==> src/rtl/vga_pkg.sv <==
// Shared VGA timing types and the default 640x480@60 timing constants.
package vga_pkg;

   // One axis worth of timing: visible span followed by front porch, sync, back porch.
   typedef struct packed {
      int unsigned active;
      int unsigned fp;
      int unsigned sync;
      int unsigned bp;
   } vga_timing_t;

   localparam vga_timing_t VGA_640X480_H = '{active: 640, fp: 16, sync: 96, bp: 48};
   localparam vga_timing_t VGA_640X480_V = '{active: 480, fp: 10, sync: 2,  bp: 33};

   localparam int unsigned DEF_CLK_DIV = 2;
   localparam int unsigned DEF_CW      = 10;
   localparam int unsigned DEF_FCW     = 8;

   // Full period of one axis in units of that axis (pixels or lines).
   function automatic int unsigned timing_total(vga_timing_t t);
      return t.active + t.fp + t.sync + t.bp;
   endfunction

endpackage

==> src/rtl/vga_timing_gen_if.sv <==
// Video timing outputs bundled for the generator (master) and its consumers (slave).
interface vga_timing_gen_if #(
   parameter int unsigned CW  = 10,
   parameter int unsigned FCW = 8
);
   logic           pix_en_o;
   logic [CW-1:0]  drawx_o;
   logic [CW-1:0]  drawy_o;
   logic           hs_o;
   logic           vs_o;
   logic           de_o;
   logic           blank_o;
   logic           line_start_o;
   logic           frame_start_o;
   logic           vblank_o;
   logic [FCW-1:0] frame_cnt_o;

   modport master (
      output pix_en_o, drawx_o, drawy_o, hs_o, vs_o, de_o, blank_o,
             line_start_o, frame_start_o, vblank_o, frame_cnt_o
   );

   modport slave (
      input  pix_en_o, drawx_o, drawy_o, hs_o, vs_o, de_o, blank_o,
             line_start_o, frame_start_o, vblank_o, frame_cnt_o
   );
endinterface

==> src/rtl/vga_axis_counter.sv <==
// One timing axis: position counter plus registered active/sync flags that
// always describe the count currently presented.
module vga_axis_counter
   import vga_pkg::*;
#(
   parameter int unsigned ACTIVE = VGA_640X480_H.active,
   parameter int unsigned FP     = VGA_640X480_H.fp,
   parameter int unsigned SYNC   = VGA_640X480_H.sync,
   parameter int unsigned BP     = VGA_640X480_H.bp,
   parameter bit          POL    = 1'b0,
   parameter int unsigned CW     = DEF_CW
) (
   input  logic          clk_i,
   input  logic          reset_i,
   input  logic          advance_i,
   output logic [CW-1:0] count_o,
   output logic          wrap_o,
   output logic          active_o,
   output logic          sync_o
);

   localparam vga_timing_t   TIM        = '{active: ACTIVE, fp: FP, sync: SYNC, bp: BP};
   localparam int unsigned   TOTAL      = timing_total(TIM);
   localparam logic [CW-1:0] LAST       = CW'(TOTAL - 1);
   localparam logic [CW-1:0] ACT_END    = CW'(ACTIVE);
   localparam logic [CW-1:0] SYNC_START = CW'(ACTIVE + FP);
   localparam logic [CW-1:0] SYNC_END   = CW'(ACTIVE + FP + SYNC);

   logic [CW-1:0] count_q, count_d;
   logic          active_q, active_d;
   logic          sync_q, sync_d;

   // Next count and flags are decoded from the next count so they flip on the same edge.
   always_comb begin
      count_d  = count_q;
      active_d = active_q;
      sync_d   = sync_q;
      wrap_o   = advance_i && (count_q == LAST);
      if (advance_i) begin
         count_d  = wrap_o ? '0 : count_q + 1'b1;
         active_d = (count_d < ACT_END);
         sync_d   = ((count_d >= SYNC_START) && (count_d < SYNC_END)) ? POL : ~POL;
      end
   end

   // Axis state register; reset presents position 0 (visible, sync idle).
   always_ff @(posedge clk_i) begin
      if (reset_i) begin
         count_q  <= '0;
         active_q <= 1'b1;
         sync_q   <= ~POL;
      end else begin
         count_q  <= count_d;
         active_q <= active_d;
         sync_q   <= sync_d;
      end
   end

   assign count_o  = count_q;
   assign active_o = active_q;
   assign sync_o   = sync_q;

endmodule

==> src/rtl/vga_timing_gen.sv <==
// VGA timing generator: pixel-clock divider driving horizontal and vertical
// axis counters, with line/frame strobes and a wrapping frame counter.
module vga_timing_gen
   import vga_pkg::*;
#(
   parameter int unsigned H_ACTIVE = VGA_640X480_H.active,
   parameter int unsigned H_FP     = VGA_640X480_H.fp,
   parameter int unsigned H_SYNC   = VGA_640X480_H.sync,
   parameter int unsigned H_BP     = VGA_640X480_H.bp,
   parameter int unsigned V_ACTIVE = VGA_640X480_V.active,
   parameter int unsigned V_FP     = VGA_640X480_V.fp,
   parameter int unsigned V_SYNC   = VGA_640X480_V.sync,
   parameter int unsigned V_BP     = VGA_640X480_V.bp,
   parameter bit          HS_POL   = 1'b0,
   parameter bit          VS_POL   = 1'b0,
   parameter int unsigned CLK_DIV  = DEF_CLK_DIV,
   parameter int unsigned CW       = DEF_CW,
   parameter int unsigned FCW      = DEF_FCW
) (
   input  logic              clk_i,
   input  logic              reset_i,
   input  logic              enable_i,
   vga_timing_gen_if.master  vid
);

   localparam vga_timing_t H_TIM     = '{active: H_ACTIVE, fp: H_FP, sync: H_SYNC, bp: H_BP};
   localparam vga_timing_t V_TIM     = '{active: V_ACTIVE, fp: V_FP, sync: V_SYNC, bp: V_BP};
   localparam int unsigned H_TOTAL   = timing_total(H_TIM);
   localparam int unsigned V_TOTAL   = timing_total(V_TIM);
   localparam int unsigned MAX_TOTAL = (H_TOTAL > V_TOTAL) ? H_TOTAL : V_TOTAL;
   localparam int unsigned DW        = (CLK_DIV > 1) ? $clog2(CLK_DIV) : 1;
   localparam logic [DW-1:0] DIV_LAST = DW'(CLK_DIV - 1);

   if (CW < unsigned'($clog2(MAX_TOTAL))) begin : g_err_cw
      $error("vga_timing_gen: CW too narrow for the line/frame totals");
   end
   if (CLK_DIV < 1) begin : g_err_div
      $error("vga_timing_gen: CLK_DIV must be at least 1");
   end
   if ((H_ACTIVE == 0) || (H_FP == 0) || (H_SYNC == 0) || (H_BP == 0) ||
       (V_ACTIVE == 0) || (V_FP == 0) || (V_SYNC == 0) || (V_BP == 0)) begin : g_err_seg
      $error("vga_timing_gen: timing segments must be non-zero");
   end

   logic [DW-1:0]  div_q, div_d;
   logic           pix_en;
   logic [CW-1:0]  x_cnt, y_cnt;
   logic           x_wrap, y_wrap;
   logic           x_active, y_active;
   logic           hs, vs;
   logic           line_start_q, line_start_d;
   logic           frame_start_q, frame_start_d;
   logic [FCW-1:0] frame_cnt_q, frame_cnt_d;

   // Pixel divider: runs only while enabled, strobe on its last count.
   always_comb begin
      div_d  = div_q;
      pix_en = enable_i & ~reset_i & (div_q == DIV_LAST);
      if (enable_i) begin
         div_d = (div_q == DIV_LAST) ? '0 : div_q + 1'b1;
      end
   end

   // Divider register.
   always_ff @(posedge clk_i) begin
      if (reset_i) div_q <= '0;
      else         div_q <= div_d;
   end

   vga_axis_counter #(
      .ACTIVE (H_ACTIVE),
      .FP     (H_FP),
      .SYNC   (H_SYNC),
      .BP     (H_BP),
      .POL    (HS_POL),
      .CW     (CW)
   ) u_h_axis (
      .clk_i     (clk_i),
      .reset_i   (reset_i),
      .advance_i (pix_en),
      .count_o   (x_cnt),
      .wrap_o    (x_wrap),
      .active_o  (x_active),
      .sync_o    (hs)
   );

   // Vertical axis steps only on a line wrap, so vs changes on line boundaries.
   vga_axis_counter #(
      .ACTIVE (V_ACTIVE),
      .FP     (V_FP),
      .SYNC   (V_SYNC),
      .BP     (V_BP),
      .POL    (VS_POL),
      .CW     (CW)
   ) u_v_axis (
      .clk_i     (clk_i),
      .reset_i   (reset_i),
      .advance_i (x_wrap),
      .count_o   (y_cnt),
      .wrap_o    (y_wrap),
      .active_o  (y_active),
      .sync_o    (vs)
   );

   // Strobes fire on the edge the counters reach x=0 / (0,0); frame count follows.
   always_comb begin
      line_start_d  = x_wrap;
      frame_start_d = x_wrap & y_wrap;
      frame_cnt_d   = frame_cnt_q;
      if (frame_start_d) begin
         frame_cnt_d = frame_cnt_q + 1'b1;
      end
   end

   // Strobe and frame counter registers; reset itself never raises a strobe.
   always_ff @(posedge clk_i) begin
      if (reset_i) begin
         line_start_q  <= 1'b0;
         frame_start_q <= 1'b0;
         frame_cnt_q   <= '0;
      end else begin
         line_start_q  <= line_start_d;
         frame_start_q <= frame_start_d;
         frame_cnt_q   <= frame_cnt_d;
      end
   end

   assign vid.pix_en_o      = pix_en;
   assign vid.drawx_o       = x_cnt;
   assign vid.drawy_o       = y_cnt;
   assign vid.hs_o          = hs;
   assign vid.vs_o          = vs;
   assign vid.de_o          = x_active & y_active;
   assign vid.blank_o       = ~(x_active & y_active);
   assign vid.vblank_o      = ~y_active;
   // Strobes are suppressed while paused.
   assign vid.line_start_o  = line_start_q & enable_i;
   assign vid.frame_start_o = frame_start_q & enable_i;
   assign vid.frame_cnt_o   = frame_cnt_q;

endmodule
==> src/flat_wrapper.sv <==
// flat-port wrapper written by rule: the top's interface ports become plain ports
module vga_timing_gen_flat import vga_pkg::*;
#(
   parameter int unsigned H_ACTIVE = VGA_640X480_H.active,
   parameter int unsigned H_FP     = VGA_640X480_H.fp,
   parameter int unsigned H_SYNC   = VGA_640X480_H.sync,
   parameter int unsigned H_BP     = VGA_640X480_H.bp,
   parameter int unsigned V_ACTIVE = VGA_640X480_V.active,
   parameter int unsigned V_FP     = VGA_640X480_V.fp,
   parameter int unsigned V_SYNC   = VGA_640X480_V.sync,
   parameter int unsigned V_BP     = VGA_640X480_V.bp,
   parameter bit          HS_POL   = 1'b0,
   parameter bit          VS_POL   = 1'b0,
   parameter int unsigned CLK_DIV  = DEF_CLK_DIV,
   parameter int unsigned CW       = DEF_CW,
   parameter int unsigned FCW      = DEF_FCW
)
  (clk_i, reset_i, enable_i, vid_pix_en_o, vid_drawx_o, vid_drawy_o, vid_hs_o, vid_vs_o, vid_de_o, vid_blank_o, vid_line_start_o, vid_frame_start_o, vid_vblank_o, vid_frame_cnt_o);
  vga_timing_gen_if #(.CW(CW), .FCW(FCW)) vid_i ();
  input  logic clk_i;
  input  logic reset_i;
  input  logic enable_i;
  output wire logic [$bits(vid_i.pix_en_o)-1:0] vid_pix_en_o;
  output wire logic [$bits(vid_i.drawx_o)-1:0] vid_drawx_o;
  output wire logic [$bits(vid_i.drawy_o)-1:0] vid_drawy_o;
  output wire logic [$bits(vid_i.hs_o)-1:0] vid_hs_o;
  output wire logic [$bits(vid_i.vs_o)-1:0] vid_vs_o;
  output wire logic [$bits(vid_i.de_o)-1:0] vid_de_o;
  output wire logic [$bits(vid_i.blank_o)-1:0] vid_blank_o;
  output wire logic [$bits(vid_i.line_start_o)-1:0] vid_line_start_o;
  output wire logic [$bits(vid_i.frame_start_o)-1:0] vid_frame_start_o;
  output wire logic [$bits(vid_i.vblank_o)-1:0] vid_vblank_o;
  output wire logic [$bits(vid_i.frame_cnt_o)-1:0] vid_frame_cnt_o;
  assign vid_pix_en_o = vid_i.pix_en_o;
  assign vid_drawx_o = vid_i.drawx_o;
  assign vid_drawy_o = vid_i.drawy_o;
  assign vid_hs_o = vid_i.hs_o;
  assign vid_vs_o = vid_i.vs_o;
  assign vid_de_o = vid_i.de_o;
  assign vid_blank_o = vid_i.blank_o;
  assign vid_line_start_o = vid_i.line_start_o;
  assign vid_frame_start_o = vid_i.frame_start_o;
  assign vid_vblank_o = vid_i.vblank_o;
  assign vid_frame_cnt_o = vid_i.frame_cnt_o;
  vga_timing_gen #(.H_ACTIVE(H_ACTIVE), .H_FP(H_FP), .H_SYNC(H_SYNC), .H_BP(H_BP), .V_ACTIVE(V_ACTIVE), .V_FP(V_FP), .V_SYNC(V_SYNC), .V_BP(V_BP), .HS_POL(HS_POL), .VS_POL(VS_POL), .CLK_DIV(CLK_DIV), .CW(CW), .FCW(FCW)) u_core (.clk_i(clk_i), .reset_i(reset_i), .enable_i(enable_i), .vid(vid_i));
endmodule
==> config.mk <==
export PLATFORM = ihp-sg13g2
export DESIGN_NAME = vga_timing_gen_flat
export DESIGN_NICKNAME = d
export VERILOG_FILES = /design/src/rtl/vga_pkg.sv /design/src/rtl/vga_timing_gen_if.sv /design/src/rtl/vga_axis_counter.sv /design/src/rtl/vga_timing_gen.sv /design/src/flat_wrapper.sv
export SDC_FILE = /design/constraint.sdc
export NUM_CORES = 1
export LEC_CHECK = 0
export ABC_AREA = 1
export ABC_CLOCK_PERIOD_IN_PS = 1100
export BUFFER_PORTS_ARGS = -buffer_cell sg13g2_buf_2
export CORE_AREA = 18 18 103 106
export DETAILED_ROUTE_END_ITERATION = 8
export DIE_AREA = 0 0 121 124
export GPL_TIMING_DRIVEN = 0
export PLACE_DENSITY_LB_ADDON = 0.05
export SKIP_CTS_REPAIR_TIMING = 1
export SYNTH_ARGS = -nofsm -noshare
export SYNTH_HDL_FRONTEND = slang
export SYNTH_SLANG_ARGS = --single-unit
==> constraint.sdc <==
create_clock -name clk_i -period 1.1 [get_ports clk_i]
set_clock_uncertainty 0.1 [all_clocks]
set_input_delay 0.22 -clock clk_i [delete_from_list [all_inputs] [get_ports clk_i]]
set_output_delay 0.22 -clock clk_i [all_outputs]
set_load 0.05 [all_outputs]
==> ihp-sg13g2_excerpts/config.mk <==
# From ihp-sg13g2/config.mk (excerpt)
# A value set with ?= is a default, which the design's own settings replace.
export DONT_USE_CELLS += \
sg13g2_lgcp_1 \
sg13g2_sighold \
sg13g2_slgcp_1 \
sg13g2_dfrbp_2
export MIN_ROUTING_LAYER    ?= Metal2
export MAX_ROUTING_LAYER    ?= Metal5
==> ihp-sg13g2_excerpts/tech.lef <==
# From ihp-sg13g2/lef/sg13g2_tech.lef (excerpt)
LAYER Metal2
  TYPE ROUTING ;
  DIRECTION VERTICAL ;
  PITCH 0.48 ;
  WIDTH 0.20 ;
END Metal2
LAYER Metal3
  TYPE ROUTING ;
  DIRECTION HORIZONTAL ;
  PITCH 0.42 ;
  WIDTH 0.20 ;
END Metal3
LAYER Metal4
  TYPE ROUTING ;
  DIRECTION VERTICAL ;
  PITCH 0.48 ;
  WIDTH 0.20 ;
END Metal4
LAYER Metal5
  TYPE ROUTING ;
  DIRECTION HORIZONTAL ;
  PITCH 0.42 ;
  WIDTH 0.20 ;
END Metal5
# From ihp-sg13g2/lef/sg13g2_stdcell.lef (excerpt)
SITE CoreSite
  CLASS CORE ;
  SIZE 0.48 BY 3.78 ;
END CoreSite
==> ihp-sg13g2_excerpts/setRC.tcl <==
# From ihp-sg13g2/setRC.tcl (excerpt)
# kohm/um and pF/um, for estimates until the routed wires are extracted.
set_layer_rc -layer Metal2 -resistance 2.53519E-03 -capacitance 1.69121E-04
set_layer_rc -layer Metal3 -resistance 1.54329E-03 -capacitance 1.82832E-04
set_layer_rc -layer Metal4 -resistance 6.31424E-04 -capacitance 1.66454E-04
set_layer_rc -layer Metal5 -resistance 6.84051E-04 -capacitance 8.57431E-05
set_wire_rc -signal -resistance 2.07259E-03 -capacitance 1.73072E-04
set_wire_rc -clock -resistance 2.48603E-03 -capacitance 1.44812E-04
==> ihp-sg13g2_excerpts/cells.lib <==
/* Excerpt of the cell library that the flow read, with its values unchanged. Cells: for some kinds
   of gate, the type with the most total area after synthesis of run 1. Some cells of the worst
   setup path after layout of run 1 are included. Some of that path's arcs have their delay table,
   with only the index points near the path's slews and loads. Further tables are examples, with
   their first few index points only. Other cells, attributes and tables are omitted. */
/* ihp-sg13g2/lib/sg13g2_stdcell_typ_1p20V_25C.lib */
library (sg13g2_stdcell_typ_1p20V_25C) {
  delay_model : table_lookup;
  capacitive_load_unit (1,pf);
  leakage_power_unit : "1pW";
  time_unit : "1ns";
  voltage_unit : "1V";
  nom_temperature : 25;
  nom_voltage : 1.2;
  operating_conditions (sg13g2_stdcell_typ_1p20V_25C) {
    process : 1;
    temperature : 25;
    voltage : 1.2;
  }
  power_lut_template (POWER_7x7ds1) {
    variable_1 : input_transition_time;
    variable_2 : total_output_net_capacitance;
  }
  lu_table_template (TIMING_DELAY_7x7ds1) {
    variable_1 : input_net_transition;
    variable_2 : total_output_net_capacitance;
  }
  power_lut_template (passive_POWER_7x1ds1) {
    variable_1 : input_transition_time;
  }
  cell (sg13g2_a21oi_1) {
    area : 9.072;
    cell_leakage_power : 114.477;
    pin (Y) {
      direction : "output";
      function : "!((A1*A2)+B1)";
    }
    pin (A1) {
      direction : "input";
      capacitance : 0.00301392;
    }
    pin (A2) {
      direction : "input";
      capacitance : 0.00304949;
    }
    pin (B1) {
      direction : "input";
      capacitance : 0.00287829;
    }
  }
  cell (sg13g2_buf_8) {
    area : 23.5872;
    pin (X) {
      direction : "output";
      function : "A";
      timing () {
        related_pin : "A";
        timing_sense : positive_unate;
        timing_type : combinational;
        cell_fall (TIMING_DELAY_7x7ds1) {
          index_1 ("0.0186, 0.0966");
          index_2 ("0.001, 0.1872, 0.312");
          values ( \
            "0.0630408, 0.128584, 0.164302", \
            "0.100198, 0.166951, 0.202729" \
          );
        }
      }
    }
    pin (A) {
      direction : "input";
      capacitance : 0.00856578;
    }
  }
  cell (sg13g2_dfrbpq_1) {
    area : 48.9888;
    cell_leakage_power : 510.516;
    pin (Q) {
      direction : "output";
      function : "IQ";
    }
    pin (CLK) {
      direction : "input";
      capacitance : 0.00276968;
      internal_power () {
        rise_power (passive_POWER_7x1ds1) {
          index_1 ("0.0186, 0.0966");
          values ( \
            "0.0110468, 0.0106605" \
          );
        }
      }
    }
    pin (D) {
      direction : "input";
      capacitance : 0.00141962;
    }
    pin (RESET_B) {
      direction : "input";
      capacitance : 0.00508666;
    }
    ff (IQ,IQN) {
      clear : "RESET_B'";
      clocked_on : "CLK";
      next_state : "D";
    }
  }
  cell (sg13g2_dfrbpq_2) {
    area : 50.8032;
    pin (Q) {
      direction : "output";
      function : "IQ";
      timing () {
        related_pin : "CLK";
        timing_sense : non_unate;
        timing_type : rising_edge;
        cell_rise (TIMING_DELAY_7x7ds1) {
          index_1 ("0.0186, 0.0966, 0.174");
          index_2 ("0.001, 0.0468, 0.078");
          values ( \
            "0.167479, 0.239245, 0.282804", \
            "0.205028, 0.276785, 0.320311", \
            "0.230715, 0.302456, 0.345941" \
          );
        }
      }
    }
    pin (CLK) {
      direction : "input";
      capacitance : 0.00277906;
    }
    pin (D) {
      direction : "input";
      capacitance : 0.00142328;
    }
    pin (RESET_B) {
      direction : "input";
      capacitance : 0.00513072;
    }
    ff (IQ,IQN) {
      clear : "RESET_B'";
      clocked_on : "CLK";
      next_state : "D";
    }
  }
  cell (sg13g2_nand2_1) {
    area : 7.2576;
    cell_leakage_power : 81.2456;
    pin (Y) {
      direction : "output";
      function : "!(A*B)";
      internal_power () {
        related_pin : "B";
        rise_power (POWER_7x7ds1) {
          index_1 ("0.0186, 0.0966, 0.174");
          index_2 ("0.001, 0.0234, 0.039");
          values ( \
            "0.00191815, 0.00206323, 0.00203896", \
            "0.00176814, 0.00192937, 0.00193448", \
            "0.00188254, 0.00186873, 0.00190522" \
          );
        }
      }
    }
    pin (A) {
      direction : "input";
      capacitance : 0.00288593;
    }
    pin (B) {
      direction : "input";
      capacitance : 0.00297812;
    }
  }
  cell (sg13g2_nand2_2) {
    area : 10.8864;
    pin (Y) {
      direction : "output";
      function : "!(A*B)";
      timing () {
        related_pin : "B";
        timing_sense : negative_unate;
        timing_type : combinational;
        cell_fall (TIMING_DELAY_7x7ds1) {
          index_1 ("0.0186, 0.0966, 0.174");
          index_2 ("0.001, 0.0468");
          values ( \
            "0.0335398, 0.133185", \
            "0.0573555, 0.170153", \
            "0.0707263, 0.201703" \
          );
        }
      }
    }
    pin (A) {
      direction : "input";
      capacitance : 0.00559162;
    }
    pin (B) {
      direction : "input";
      capacitance : 0.00571313;
    }
  }
  cell (sg13g2_nor2_1) {
    area : 7.2576;
    cell_leakage_power : 82.9235;
    pin (Y) {
      direction : "output";
      function : "!(A+B)";
    }
    pin (A) {
      direction : "input";
      capacitance : 0.00304068;
    }
    pin (B) {
      direction : "input";
      capacitance : 0.00291906;
    }
  }
  cell (sg13g2_nor3_1) {
    area : 9.072;
    pin (Y) {
      direction : "output";
      function : "!(A+B+C)";
      timing () {
        related_pin : "B";
        timing_sense : negative_unate;
        timing_type : combinational;
        cell_rise (TIMING_DELAY_7x7ds1) {
          index_1 ("0.0186, 0.0966, 0.174");
          index_2 ("0.001, 0.0234");
          values ( \
            "0.0713288, 0.270165", \
            "0.0964829, 0.298894", \
            "0.112423, 0.325133" \
          );
        }
      }
    }
    pin (A) {
      direction : "input";
      capacitance : 0.00301098;
    }
    pin (B) {
      direction : "input";
      capacitance : 0.00302226;
    }
    pin (C) {
      direction : "input";
      capacitance : 0.00289876;
    }
  }
  cell (sg13g2_nor3_2) {
    area : 16.3296;
    pin (Y) {
      direction : "output";
      function : "!(A+B+C)";
      timing () {
        related_pin : "B";
        timing_sense : negative_unate;
        timing_type : combinational;
        cell_rise (TIMING_DELAY_7x7ds1) {
          index_1 ("0.0186, 0.0966, 0.174");
          index_2 ("0.001, 0.0468, 0.078");
          values ( \
            "0.0646975, 0.269395, 0.406645", \
            "0.0892436, 0.298488, 0.43628", \
            "0.103805, 0.324675, 0.46273" \
          );
        }
      }
    }
    pin (A) {
      direction : "input";
      capacitance : 0.00575969;
    }
    pin (B) {
      direction : "input";
      capacitance : 0.0057518;
    }
    pin (C) {
      direction : "input";
      capacitance : 0.00557185;
    }
  }
}
Use of the excerpt's cells after synthesis of run 1

Instances and area:

| library cell     | count | total area (um2) |
|---|---|---|
| dfrbpq_1         | 35    | 1714.6 |
| nand2_1          | 56    | 406.4 |
| nor2_1           | 27    | 196.0 |
| a21oi_1          | 18    | 163.3 |
| nor3_1           | 17    | 154.2 |
| nand2_2          | 5     | 54.4 |
| buf_8            | 1     | 23.6 |
| nor3_2           | 1     | 16.3 |
| other types (17) | 86    | 760.2 |
| all cells        | 246   | 3489.1 |

Worst setup path after layout of run 1, arc by arc

Extracted parasitics: loads include the wires, and delays are computed at the effective capacitance, not at the whole load.

Kind: reg2reg
Launch clock arrival: 0.2217 ns

Arcs:

| library cell | timing arc | transitions  | wire delay to the input (ns) | input transition (ns) | output load (pF) | cell delay (ns) |
|---|---|---|---|---|---|---|
| dfrbpq_2     | CLK -> Q   | rise -> rise | 0.0000                       | 0.0418                | 0.0173           | 0.2041 |
| nand2_2      | B -> Y     | rise -> fall | 0.0002                       | 0.0478                | 0.0184           | 0.0822 |
| nor3_1       | B -> Y     | fall -> rise | 0.0002                       | 0.0676                | 0.0038           | 0.1127 |
| nand3_1      | B -> Y     | rise -> fall | 0.0000                       | 0.0920                | 0.0098           | 0.1342 |
| buf_4        | A -> X     | fall -> fall | 0.0002                       | 0.1062                | 0.0365           | 0.1275 |
| buf_8        | A -> X     | fall -> fall | 0.0010                       | 0.0435                | 0.0280           | 0.0844 |
| buf_16       | A -> X     | fall -> fall | 0.0003                       | 0.0262                | 0.0454           | 0.0745 |
| nand3_1      | A -> Y     | fall -> rise | 0.0011                       | 0.0243                | 0.0095           | 0.0522 |
| nand2b_1     | B -> Y     | rise -> fall | 0.0001                       | 0.0621                | 0.0070           | 0.0778 |
| nor3_2       | B -> Y     | fall -> rise | 0.0001                       | 0.0560                | 0.0051           | 0.0949 |
| nor2b_1      | A -> Y     | rise -> fall | 0.0000                       | 0.0813                | 0.0026           | 0.0440 |

Arrival: 1.3133 ns
Required time: 1.1121 ns
Path slack: -0.2013 ns

==> flow_metrics.py, run 1 <==
metrics = {
    "cells_and_area": {
        "area_delta_synth_final_pct": 42.6,
        "finish.utilization_pct": 67.8,
        "drive_gt1_share_pct": 36.4,
        "antenna_cells": 0,
        "nNetsFinal": 371,
    },
    "min_path": {
        "holdPathEnd": "u_core.u_v_axis.count_o[8]",
        "min_path_cells": 2,
        "hp-start": "reset_i",
        "hp-class": "in2reg",
    },
    "setup_path": {
        "worstReg2RegStart": "u_core.u_h_axis.count_o[0]",
        "rr_worst_depth": 10,
        "cp.buffers_inverters": 3,
        "worst_path_largest_cell_delay_ns": 0.20,
        "cp_slowest_cell": "dfrbpq_2",
        "arrival_ns": 1.31,
        "crit_fanout": 8,
        "cpLargestDelayFamily": "simple AND/OR/NAND/NOR gates",
        "reg2reg_to": "u_core.u_h_axis.sync_o",
        "path_cells": "nand2_2 -> nor3_1 -> nand3_1 -> buf_4 -> buf_8 -> buf_16 -> nand3_1 -> nand2b_1 -> nor3_2 -> nor2b_1",
        "path_class": "reg2reg",
        "startpoint_type": "register",
        "setup.worst_path.end_class": "register",
        "worstPathRequired_ns": 1.11,
        "critPathMostFrequentCell": "nand3_1",
        "reg2reg_slack_ns": -0.20,
    },
    "timing": {
        "relSlewSlack_pct": 92.3,
        "tightest_slew_ns": 0.194,
        "holdWs_ns": 0.0143,
        "maxSlewViolCount": 0,
        "fin_setup_tns_ns": -3.50,
        "final.period_utilization_pct": 118,
        "clock.fmax_ghz": 0.768,
        "setup_slack_ns": -0.201,
        "drv_fanout": 0,
        "finalHoldViolCount": 0,
        "rsz0062_at_grt": "true",
        "setup_violations": 26,
        "min_period_ns": 1.30,
    },
    "grt": {
        "first_global_vias": 1717,
        "antenna_found_initial": 0,
        "grt_max_degree": 9,
        "grt_pass1_wl_um": 10000,
        "grt_usage_pct": 6.06,
        "gr-total-overflow": 0,
    },
    "routing": {
        "dr.pass1.iters": 4,
        "post-route-drc-count": 0,
        "viasPerCell": 5.15,
        "initialDrtViolationCount": 99,
        "wl_metal4_um": 352,
        "totalWireLength_um": 7150,
        "wl_metal2_um": 4030,
        "metal3_length_um": 2770,
        "post_drt_wl_per_cell_um": 19.3,
        "final_antenna_net_count": 0,
        "highest_layer": "Metal5",
        "vias": 1910,
    },
    "synth": {
        "synth_area_um2": 3490,
        "synth_compound_area_share_pct": 7.80,
        "synth_comb_area_leader": "simple AND/OR/NAND/NOR gates",
        "seq_area_frac_synth_pct": 49.1,
        "ys_ff_latch": 35,
        "yosys-top-cells-area": "dfrbpq_1 49%, nand2_1 12%, nor2_1 5.6%",
        "synthCells": 246,
        "synth_top_area_cell": "dfrbpq_1",
        "synth_top_area_share_pct": 49.1,
        "synth_cell_type_count": 25,
        "avgSynthCellArea_um2": 14.2,
        "synth_xor_area_share_pct": 3.33,
        "synthMuxAreaShare_pct": 0,
        "yosys.area_share.simple_pct": 33.5,
        "synth_warnings": 1,
    },
    "die": {
        "core_area_um2": 7340,
        "dieArea_um2": 15000,
        "nWellTaps": 0,
        "io_pins": 39,
        "floorplan.initialDensity_pct": 47.5,
        "die_w_um": 121,
        "num_rows": 23,
        "die_h_um": 124,
    },
    "clocking": {
        "clkSinkCount": 35,
        "root_buffer": "buf_4",
        "cts_tree": "done",
        "clk_latency_ns": 0.22,
        "clk_pin_slew_worst_paths_ns": 0.05,
        "cts_htree_levels": 3,
        "numCtsBuffers": 9,
        "clock_path_buffers": 2,
    },
    "placement": {
        "post-place-ws_ns": -0.496,
        "hpwl_um": 5000,
        "io_buffers": 37,
        "gp_congestion": 0.471,
    },
    "power": {
        "power.total_w": 0.00253,
        "peakVddDrop_mv": 5.10,
        "leakage_nw": 175,
        "powerDensity_nw_per_um2": 508,
    },
    "outcome": {
        "violations": "negative setup slack",
        "status": "finished, violations left",
    },
    "run": {
        "maxCapViolCount": 0,
    },
}
-- sequential cells by signal (all words and copies together) (netlist names) --
name and count:
u_core.u_v_axis.active_o 1, u_core.u_h_axis.sync_o 1, u_core.div_q 1, u_core.frame_start_q 1, u_core.vid.frame_cnt_o 8, u_core.u_v_axis.sync_o 1
u_core.u_v_axis.count_o 10, u_core.u_h_axis.active_o 1, u_core.u_h_axis.count_o 10, u_core.line_start_q 1
-- per-stage QoR --
| stage | cells | area, um^2 |
|---|---|---|
| 6_report | 371 | 4980 |
| 5_1_grt | 371 | 4980 |
| 4_1_cts | 336 | 4300 |
| 3_5_place_dp | 322 | 4150 |
| 3_3_place_gp | 317 | 4110 |
| 2_1_floorplan | 280 | 3770 |
-- worst reg2reg max path, delay by kind of cell, from the launching register on --
family,cells,stage delay (ns)
and+or+nand+nor,7,0.58
buffers and inverters,3,0.29
DFF,1,0.20
-- report_power, final --
group	internal [W]	switching [W]
sequential	0.00173	0.0000123
clock	0.000314	0.000333
combinational	0.0000400	0.0000948
total	0.00209	0.000440
-- cell usage in the layout, fill, tap and decap left out, drive strengths merged --
master	n
dfrbpq	35
tiehi	35
nand2b	5
nand2	61
nor2	31
nand3	12
inv	32
nor2b	7
nor4	3
xor2	4
buf	90
nor3	18
a21oi	18
o21ai	12
xnor2	4
nand3b	3
nand4	1
-- routing by layer --
metal / up-vias / track usage [%]
Metal5: - / 0
Metal3: 60 / 9.04
Metal4: 2 / 0.276
Metal1: 1031 / -
Metal2: 817 / 15.6
-- worst max-delay path by stage --
stage | start | to | cells past startpoint
after detailed placement | enable_i | u_core.u_h_axis.active_o | 12
after global placement | enable_i | u_core.u_v_axis.sync_o | 10
after CTS | u_core.div_q | u_core.u_h_axis.active_o | 11
final | u_core.u_h_axis.count_o[0] | u_core.u_h_axis.sync_o | 10
after global routing | u_core.u_h_axis.count_o[7] | u_core.u_v_axis.sync_o | 13
after floorplan | enable_i | u_core.vid.frame_cnt_o[3] | 8
-- cells by family after synthesis --
group,after synthesis
compound gates,30
xor+xnor,8
buf+inv,31
flops,35
other cells,1
simple gates,141
-- layout make-up --
cell class | count | area [um^2]
clock buffer | 9 | 131
multi-input combinational | 179 | 1760
tie | 35 | 254
timing repair buffer | 77 | 778
inverter | 27 | 185
buffer | 4 | 99.8
clock inverter | 5 | 27.2
sequential | 35 | 1740
fill | 380 | 2370
-- cell usage after synthesis --
library cell / count
buf_1: 1
xor2_1: 4
o21ai_1: 12
inv_4: 1
nand3b_1: 3
nor2_2: 4
nand4_1: 1
inv_1: 25
nor4_1: 3
nand2_2: 5
buf_8: 1
a21oi_1: 18
nor2b_1: 7
xnor2_1: 4
inv_2: 1
nor2_1: 27
tiehi: 1
dfrbpq_1: 35
nor3_1: 17
nand2_1: 56
nand2b_1: 5
buf_2: 1
nor3_2: 1
buf_4: 1
nand3_1: 12
(Power assumes the default switching activity.)
==> run 2, diff against run 1 <==
Settings changed: ABC_AREA 1 to not set, CORE_AREA 18 18 103 106 to 18 18 102 105, DIE_AREA 0 0 121 124 to 0 0 120 123.
==> run 2 against run 1 <==
Net effect: the run still ends with negative setup slack unresolved; critical path depth is 3 lower; combinational power shrank 30%; fmax shrank 2.1%.
==> flow_metrics.py, run 2 <==
metrics = {
    "outcome": {
        "status": "finished, violations left",
        "violations": "negative setup slack",
    },
    "synth": {
        "synth_xor_area_share_pct": 8.51,
        "ys_ff_latch": 35,
        "synth_compound_area_share_pct": 9.31,
        "avgSynthCellArea_um2": 16.1,
        "synth-main-ff-cell": "dfrbpq_1",
        "synth.most_common_cell": "dfrbpq_1",
        "synth_top_area_cell": "dfrbpq_1",
        "yosys.area_share.simple_pct": 27.7,
        "synth_warnings": 1,
        "synthCells": 212,
        "yosys-top-cells-area": "dfrbpq_1 50%, xnor2_1 6.0%, nor2_1 5.7%",
        "synthMuxAreaShare_pct": 0,
        "synth_area_um2": 3410,
        "synth_cell_type_count": 29,
        "synth_comb_area_leader": "simple AND/OR/NAND/NOR gates",
        "seq_area_frac_synth_pct": 50.3,
        "synthTopCellsByCount": "35 x dfrbpq_1, 27 x nor2_1, 16 x a21oi_1, 15 x o21ai_1, 14 x xnor2_1",
        "synth_top_area_share_pct": 50.3,
    },
    "timing": {
        "clock.fmax_ghz": 0.752,
        "fin_setup_tns_ns": -3.45,
        "maxSlewViolCount": 0,
        "drv_fanout": 0,
        "final.period_utilization_pct": 121,
        "rsz0062_at_grt": "true",
        "relSlewSlack_pct": 91.7,
        "min_period_ns": 1.33,
        "finalHoldViolCount": 0,
        "setup_violations": 28,
        "setup_slack_ns": -0.229,
        "tightest_slew_ns": 0.209,
    },
    "routing": {
        "final_antenna_net_count": 0,
        "dr.pass1.iters": 4,
        "vias": 1940,
        "totalWireLength_um": 7260,
        "viasPerCell": 5.33,
        "initialDrtViolationCount": 98,
        "post_drt_wl_per_cell_um": 20.0,
        "post-route-drc-count": 0,
    },
    "clocking": {
        "root_buffer": "buf_4",
        "clock_path_buffers": 2,
        "cts_tree": "done",
        "clkSinkCount": 35,
        "clk_latency_ns": 0.23,
        "numCtsBuffers": 9,
        "clk_pin_slew_worst_paths_ns": 0.05,
        "cts_htree_levels": 3,
    },
    "power": {
        "leakage_nw": 152,
        "powerDensity_nw_per_um2": 502,
        "p_int_w": 0.00208,
        "p_sw_share_pct": 16.0,
        "seqPwrFrac_pct": 69.5,
        "peakVddDrop_mv": 5.38,
        "clkPwrFrac_pct": 26.7,
        "switchingPower_w": 0.000396,
        "power_frac_comb_pct": 3.8,
    },
    "die": {
        "dieArea_um2": 14800,
        "nWellTaps": 0,
        "core_area_um2": 6950,
        "io_pins": 39,
        "num_rows": 22,
        "floorplan.initialDensity_pct": 49.1,
        "die_h_um": 123,
        "die_w_um": 120,
    },
    "run": {
        "maxCapViolCount": 0,
    },
    "setup_path": {
        "startpoint_type": "register",
        "path_class": "reg2reg",
        "crit_fanout": 7,
        "setup.worst_path.end_class": "register",
        "worstPathRequired_ns": 1.10,
        "rr_worst_depth": 7,
        "arrival_ns": 1.33,
    },
    "placement": {
        "detailed_place.area_um2": 4150,
        "hpwl_um": 4990,
        "post-place-ws_ns": -0.533,
        "gp_congestion": 0.473,
        "io_buffers": 37,
    },
    "grt": {
        "gr-total-overflow": 0,
        "grt_usage_pct": 6.32,
        "grt_pass1_wl_um": 10400,
        "grt_max_degree": 9,
        "first_global_vias": 1690,
        "antenna_found_initial": 0,
    },
    "min_path": {
        "min_path_cells": 3,
        "hp-class": "in2reg",
    },
    "cells_and_area": {
        "antenna_cells": 0,
        "nFillCells": 343,
        "drive_gt1_share_pct": 28.0,
        "final_common_cell": "buf_1",
        "nNetsFinal": 362,
        "fin_area_um2": 4920,
        "area_delta_synth_final_pct": 44.3,
        "finish.utilization_pct": 70.9,
        "final_cell_mix": "60 x buf_1, 42 x buf_2, 35 x tiehi",
    },
}
-- run 2: changes by cell type after synthesis, moves of 4 or more --
cell	delta
nand2_1	-48
inv_1	-12
nor3_1	-12
xnor2_1	+10
nand4_1	+9
or3_1	+7
and2_1	+6
buf_1	+6
nand2_2	-4
nor2b_1	-4
-- run 2: through the flow --
| step | total power (W) | hold slack (ns) | cells |
|---|---|---|---|
| 2_1_floorplan | 0.00179 | 0.198 | 246 |
| 3_3_place_gp | 0.00181 | 0.201 | 283 |
| 3_5_place_dp | 0.00182 | 0.214 | 289 |
| 4_1_cts | 0.00246 | 0.102 | 305 |
| 5_1_grt | 0.00255 | 0.0993 | 364 |
| 6_report | 0.00247 | 0.111 | 364 |
-- run 2: path summary, 6_finish.rpt --
| path | to | slack [ns] | from |
|---|---|---|---|
| max | u_core.vid.frame_cnt_o[2] | -0.23 | u_core.u_h_axis.count_o[5] |
| min | u_core.u_v_axis.active_o | 0.11 | reset_i |
| max reg2reg | u_core.vid.frame_cnt_o[2] | -0.23 | u_core.u_h_axis.count_o[5] |
| min reg2reg | u_core.vid.frame_cnt_o[7] | 0.22 | u_core.vid.frame_cnt_o[7] |
-- run 2: kinds of logic (layout without fill, tap and decap cells) --
logic type      count (synthesis)  count (layout)
other cells                     1              35
simple gates                  100             100
buf+inv                        22             140
flops                          35              35
compound gates                 34              34
xor+xnor                       20              20
-- run 2: layer usage --
layer,vias up,GRT usage [%],wire length (um)
Metal4,0,0,187
Metal3,43,10.1,3210
Metal2,867,15.7,3870
Metal1,1030,-,-
Metal5,-,0,0
-- run 2: area by class of cell --
type | count | area [um^2] | share of cell area (%)
Tie cell | 35 | 254 | 5.16
Sequential cell | 35 | 1750 | 35.5
Multi-Input combinational cell | 154 | 1670 | 33.9
Timing Repair Buffer | 105 | 947 | 19.2
Clock buffer | 11 | 145 | 2.95
Clock inverter | 5 | 27.2 | 0.553
Inverter | 14 | 81.6 | 1.66
Buffer | 5 | 54.4 | 1.11
-- run 2: worst max-delay path, cell delays in order (launching register included) --
cell	delay (ns)
dfrbpq_2	0.21
or2_1	0.15
nor3_2	0.16
buf_2	0.13
nand3_1	0.12
buf_2	0.12
or3_1	0.14
a21oi_2	0.06
-- run 2: power by group through the flow --
stage,logic (W),clock network (W),registers [W]
6_report,0.0000941,0.000659,0.00172
5_1_grt,0.000103,0.000728,0.00172
4_1_cts,0.0000774,0.000667,0.00172
3_5_place_dp,0.0000770,0,0.00174
3_3_place_gp,0.0000737,0,0.00174
2_1_floorplan,0.0000482,0,0.00175
==> run 3, diff against run 2 <==
Settings changed: REMOVE_ABC_BUFFERS set to 1, SETUP_SLACK_MARGIN set to 0.1.
==> run 3 against run 2 <==
Net effect: global-route usage down 0.34 points; hold slack worse by 0.029 ns; the flow still finishes with violations (negative setup slack); critical endpoint unchanged; sequential power about the same.
==> flow_metrics.py, run 3 (synthesized netlist as in run 2, its figures left out) <==
metrics = {
    "outcome": {
        "status": "finished, violations left",
        "violations": "negative setup slack",
    },
    "clocking": {
        "clk_pin_slew_worst_paths_ns": 0.04,
        "cts_tree": "done",
        "clk_latency_ns": 0.22,
        "clkSinkCount": 35,
        "root_buffer": "buf_4",
        "clock_path_buffers": 2,
        "cts_htree_levels": 3,
        "numCtsBuffers": 9,
    },
    "routing": {
        "viasPerCell": 5.38,
        "totalWireLength_um": 6830,
        "post_drt_wl_per_cell_um": 19.9,
        "final_antenna_net_count": 0,
        "initialDrtViolationCount": 78,
        "vias": 1847,
        "dr.pass1.iters": 4,
        "post-route-drc-count": 0,
    },
    "timing": {
        "min_period_ns": 1.35,
        "setup_violations": 29,
        "tightest_slew_ns": 0.218,
        "drv_fanout": 0,
        "rsz0062_at_grt": "true",
        "relSlewSlack_pct": 91.3,
        "setup_slack_ns": -0.249,
        "final.period_utilization_pct": 123,
        "finalHoldViolCount": 0,
        "maxSlewViolCount": 0,
        "clock.fmax_ghz": 0.741,
    },
    "setup_path": {
        "path_class": "reg2reg",
        "reg2reg_slack_ns": -0.25,
        "arrival_ns": 1.34,
        "crit_fanout": 4,
        "setup.worst_path.end_class": "register",
        "startpoint_type": "register",
        "worstPathRequired_ns": 1.09,
    },
    "grt": {
        "antenna_found_initial": 0,
        "gr-total-overflow": 0,
        "use_metal3_pct": 9.86,
        "first_global_vias": 1630,
        "grt_max_degree": 9,
        "grt_usage_pct": 5.98,
        "grtUsagemetal4_pct": 0,
        "metal2_usage_pct": 14.5,
        "grt-busiest-layer": "Metal2",
        "grt_pass1_wl_um": 9710,
    },
    "die": {
        "die_w_um": 120,
        "io_pins": 39,
        "dieArea_um2": 14800,
        "num_rows": 22,
        "floorplan.initialDensity_pct": 49.1,
        "nWellTaps": 0,
        "core_area_um2": 6950,
        "die_h_um": 123,
    },
    "power": {
        "p_int_w": 0.00207,
        "peakVddDrop_mv": 6.70,
        "power_frac_comb_pct": 4.2,
        "switchingPower_w": 0.000381,
        "powerDensity_nw_per_um2": 498,
        "clkPwrFrac_pct": 25.5,
        "leakage_nw": 159,
        "p_sw_share_pct": 15.6,
        "seqPwrFrac_pct": 70.3,
        "power.total_w": 0.00245,
    },
    "cells_and_area": {
        "finish.utilization_pct": 70.7,
        "drive_gt1_share_pct": 31.8,
        "nNetsFinal": 343,
        "final_cell_mix": "36 x buf_1, 35 x tiehi, 30 x buf_2",
        "antenna_cells": 0,
        "nFillCells": 325,
        "final_common_cell": "buf_1",
        "area_delta_synth_final_pct": 44.0,
    },
    "placement": {
        "post-place-ws_ns": -0.819,
        "hpwl_um": 4580,
        "gp_congestion": 0.471,
        "io_buffers": 38,
    },
    "run": {
        "maxCapViolCount": 0,
    },
    "min_path": {
        "hp-class": "in2reg",
    },
}
## run 3: layer usage
layer,part of all wire (%),wire length (um)
Metal2,52,3580
Metal5,0.26,18
Metal4,5.1,346
Metal3,42,2890
## run 3: critical path: stages (launching register included)
cell,delay (ns)
dfrbpq_2,0.20
buf_8,0.07
nand3b_1,0.14
nor3_2,0.14
buf_2,0.12
nand3_1,0.13
buf_2,0.12
or3_1,0.14
a21oi_2,0.06
## run 3: cell type report
| type | instances | area [um^2] | share of cell area (%) |
|---|---|---|---|
| flip-flops and latches | 35 | 1750 | 35.5 |
| multi-input cells | 154 | 1670 | 33.9 |
| repair buffers | 91 | 1000 | 20.4 |
| tie cells | 35 | 254 | 5.17 |
| clock buffers | 9 | 131 | 2.66 |
| inverters | 14 | 87.1 | 1.77 |
| clock inverters | 5 | 27.2 | 0.554 |
## run 3: path summary, 6_finish.rpt
kind,from,endpoint,cells past startpoint
setup / recovery,u_core.u_h_axis.count_o[8],u_core.vid.frame_cnt_o[2],8
hold / removal,reset_i,u_core.u_h_axis.count_o[9],2
setup reg to reg,u_core.u_h_axis.count_o[8],u_core.vid.frame_cnt_o[2],8
hold reg to reg,u_core.u_h_axis.active_o,u_core.u_h_axis.active_o,2
## run 3: power groups by stage
stage	combinational, W	clock, W	sequential (W)
3_3_place_gp	0.0000695	0	0.00174
3_5_place_dp	0.0000754	0	0.00174
6_report	0.000104	0.000623	0.00172
2_1_floorplan	0.0000377	0	0.00174
4_1_cts	0.0000757	0.000653	0.00172
5_1_grt	0.000114	0.000699	0.00172
## run 3: metrics by stage
| stage | std cells | hold slack, ns | cell area, um^2 | setup TNS, ns |
|---|---|---|---|---|
| after floorplan | 238 | 0.173 | 3600 | -8.02 |
| after global placement | 276 | 0.208 | 3940 | -12.89 |
| after detailed placement | 284 | 0.212 | 4000 | -16.89 |
| after CTS | 298 | 0.128 | 4160 | -10.26 |
| after global routing | 343 | 0.0715 | 4910 | -5.84 |
| final | 343 | 0.0817 | 4910 | -3.53 |
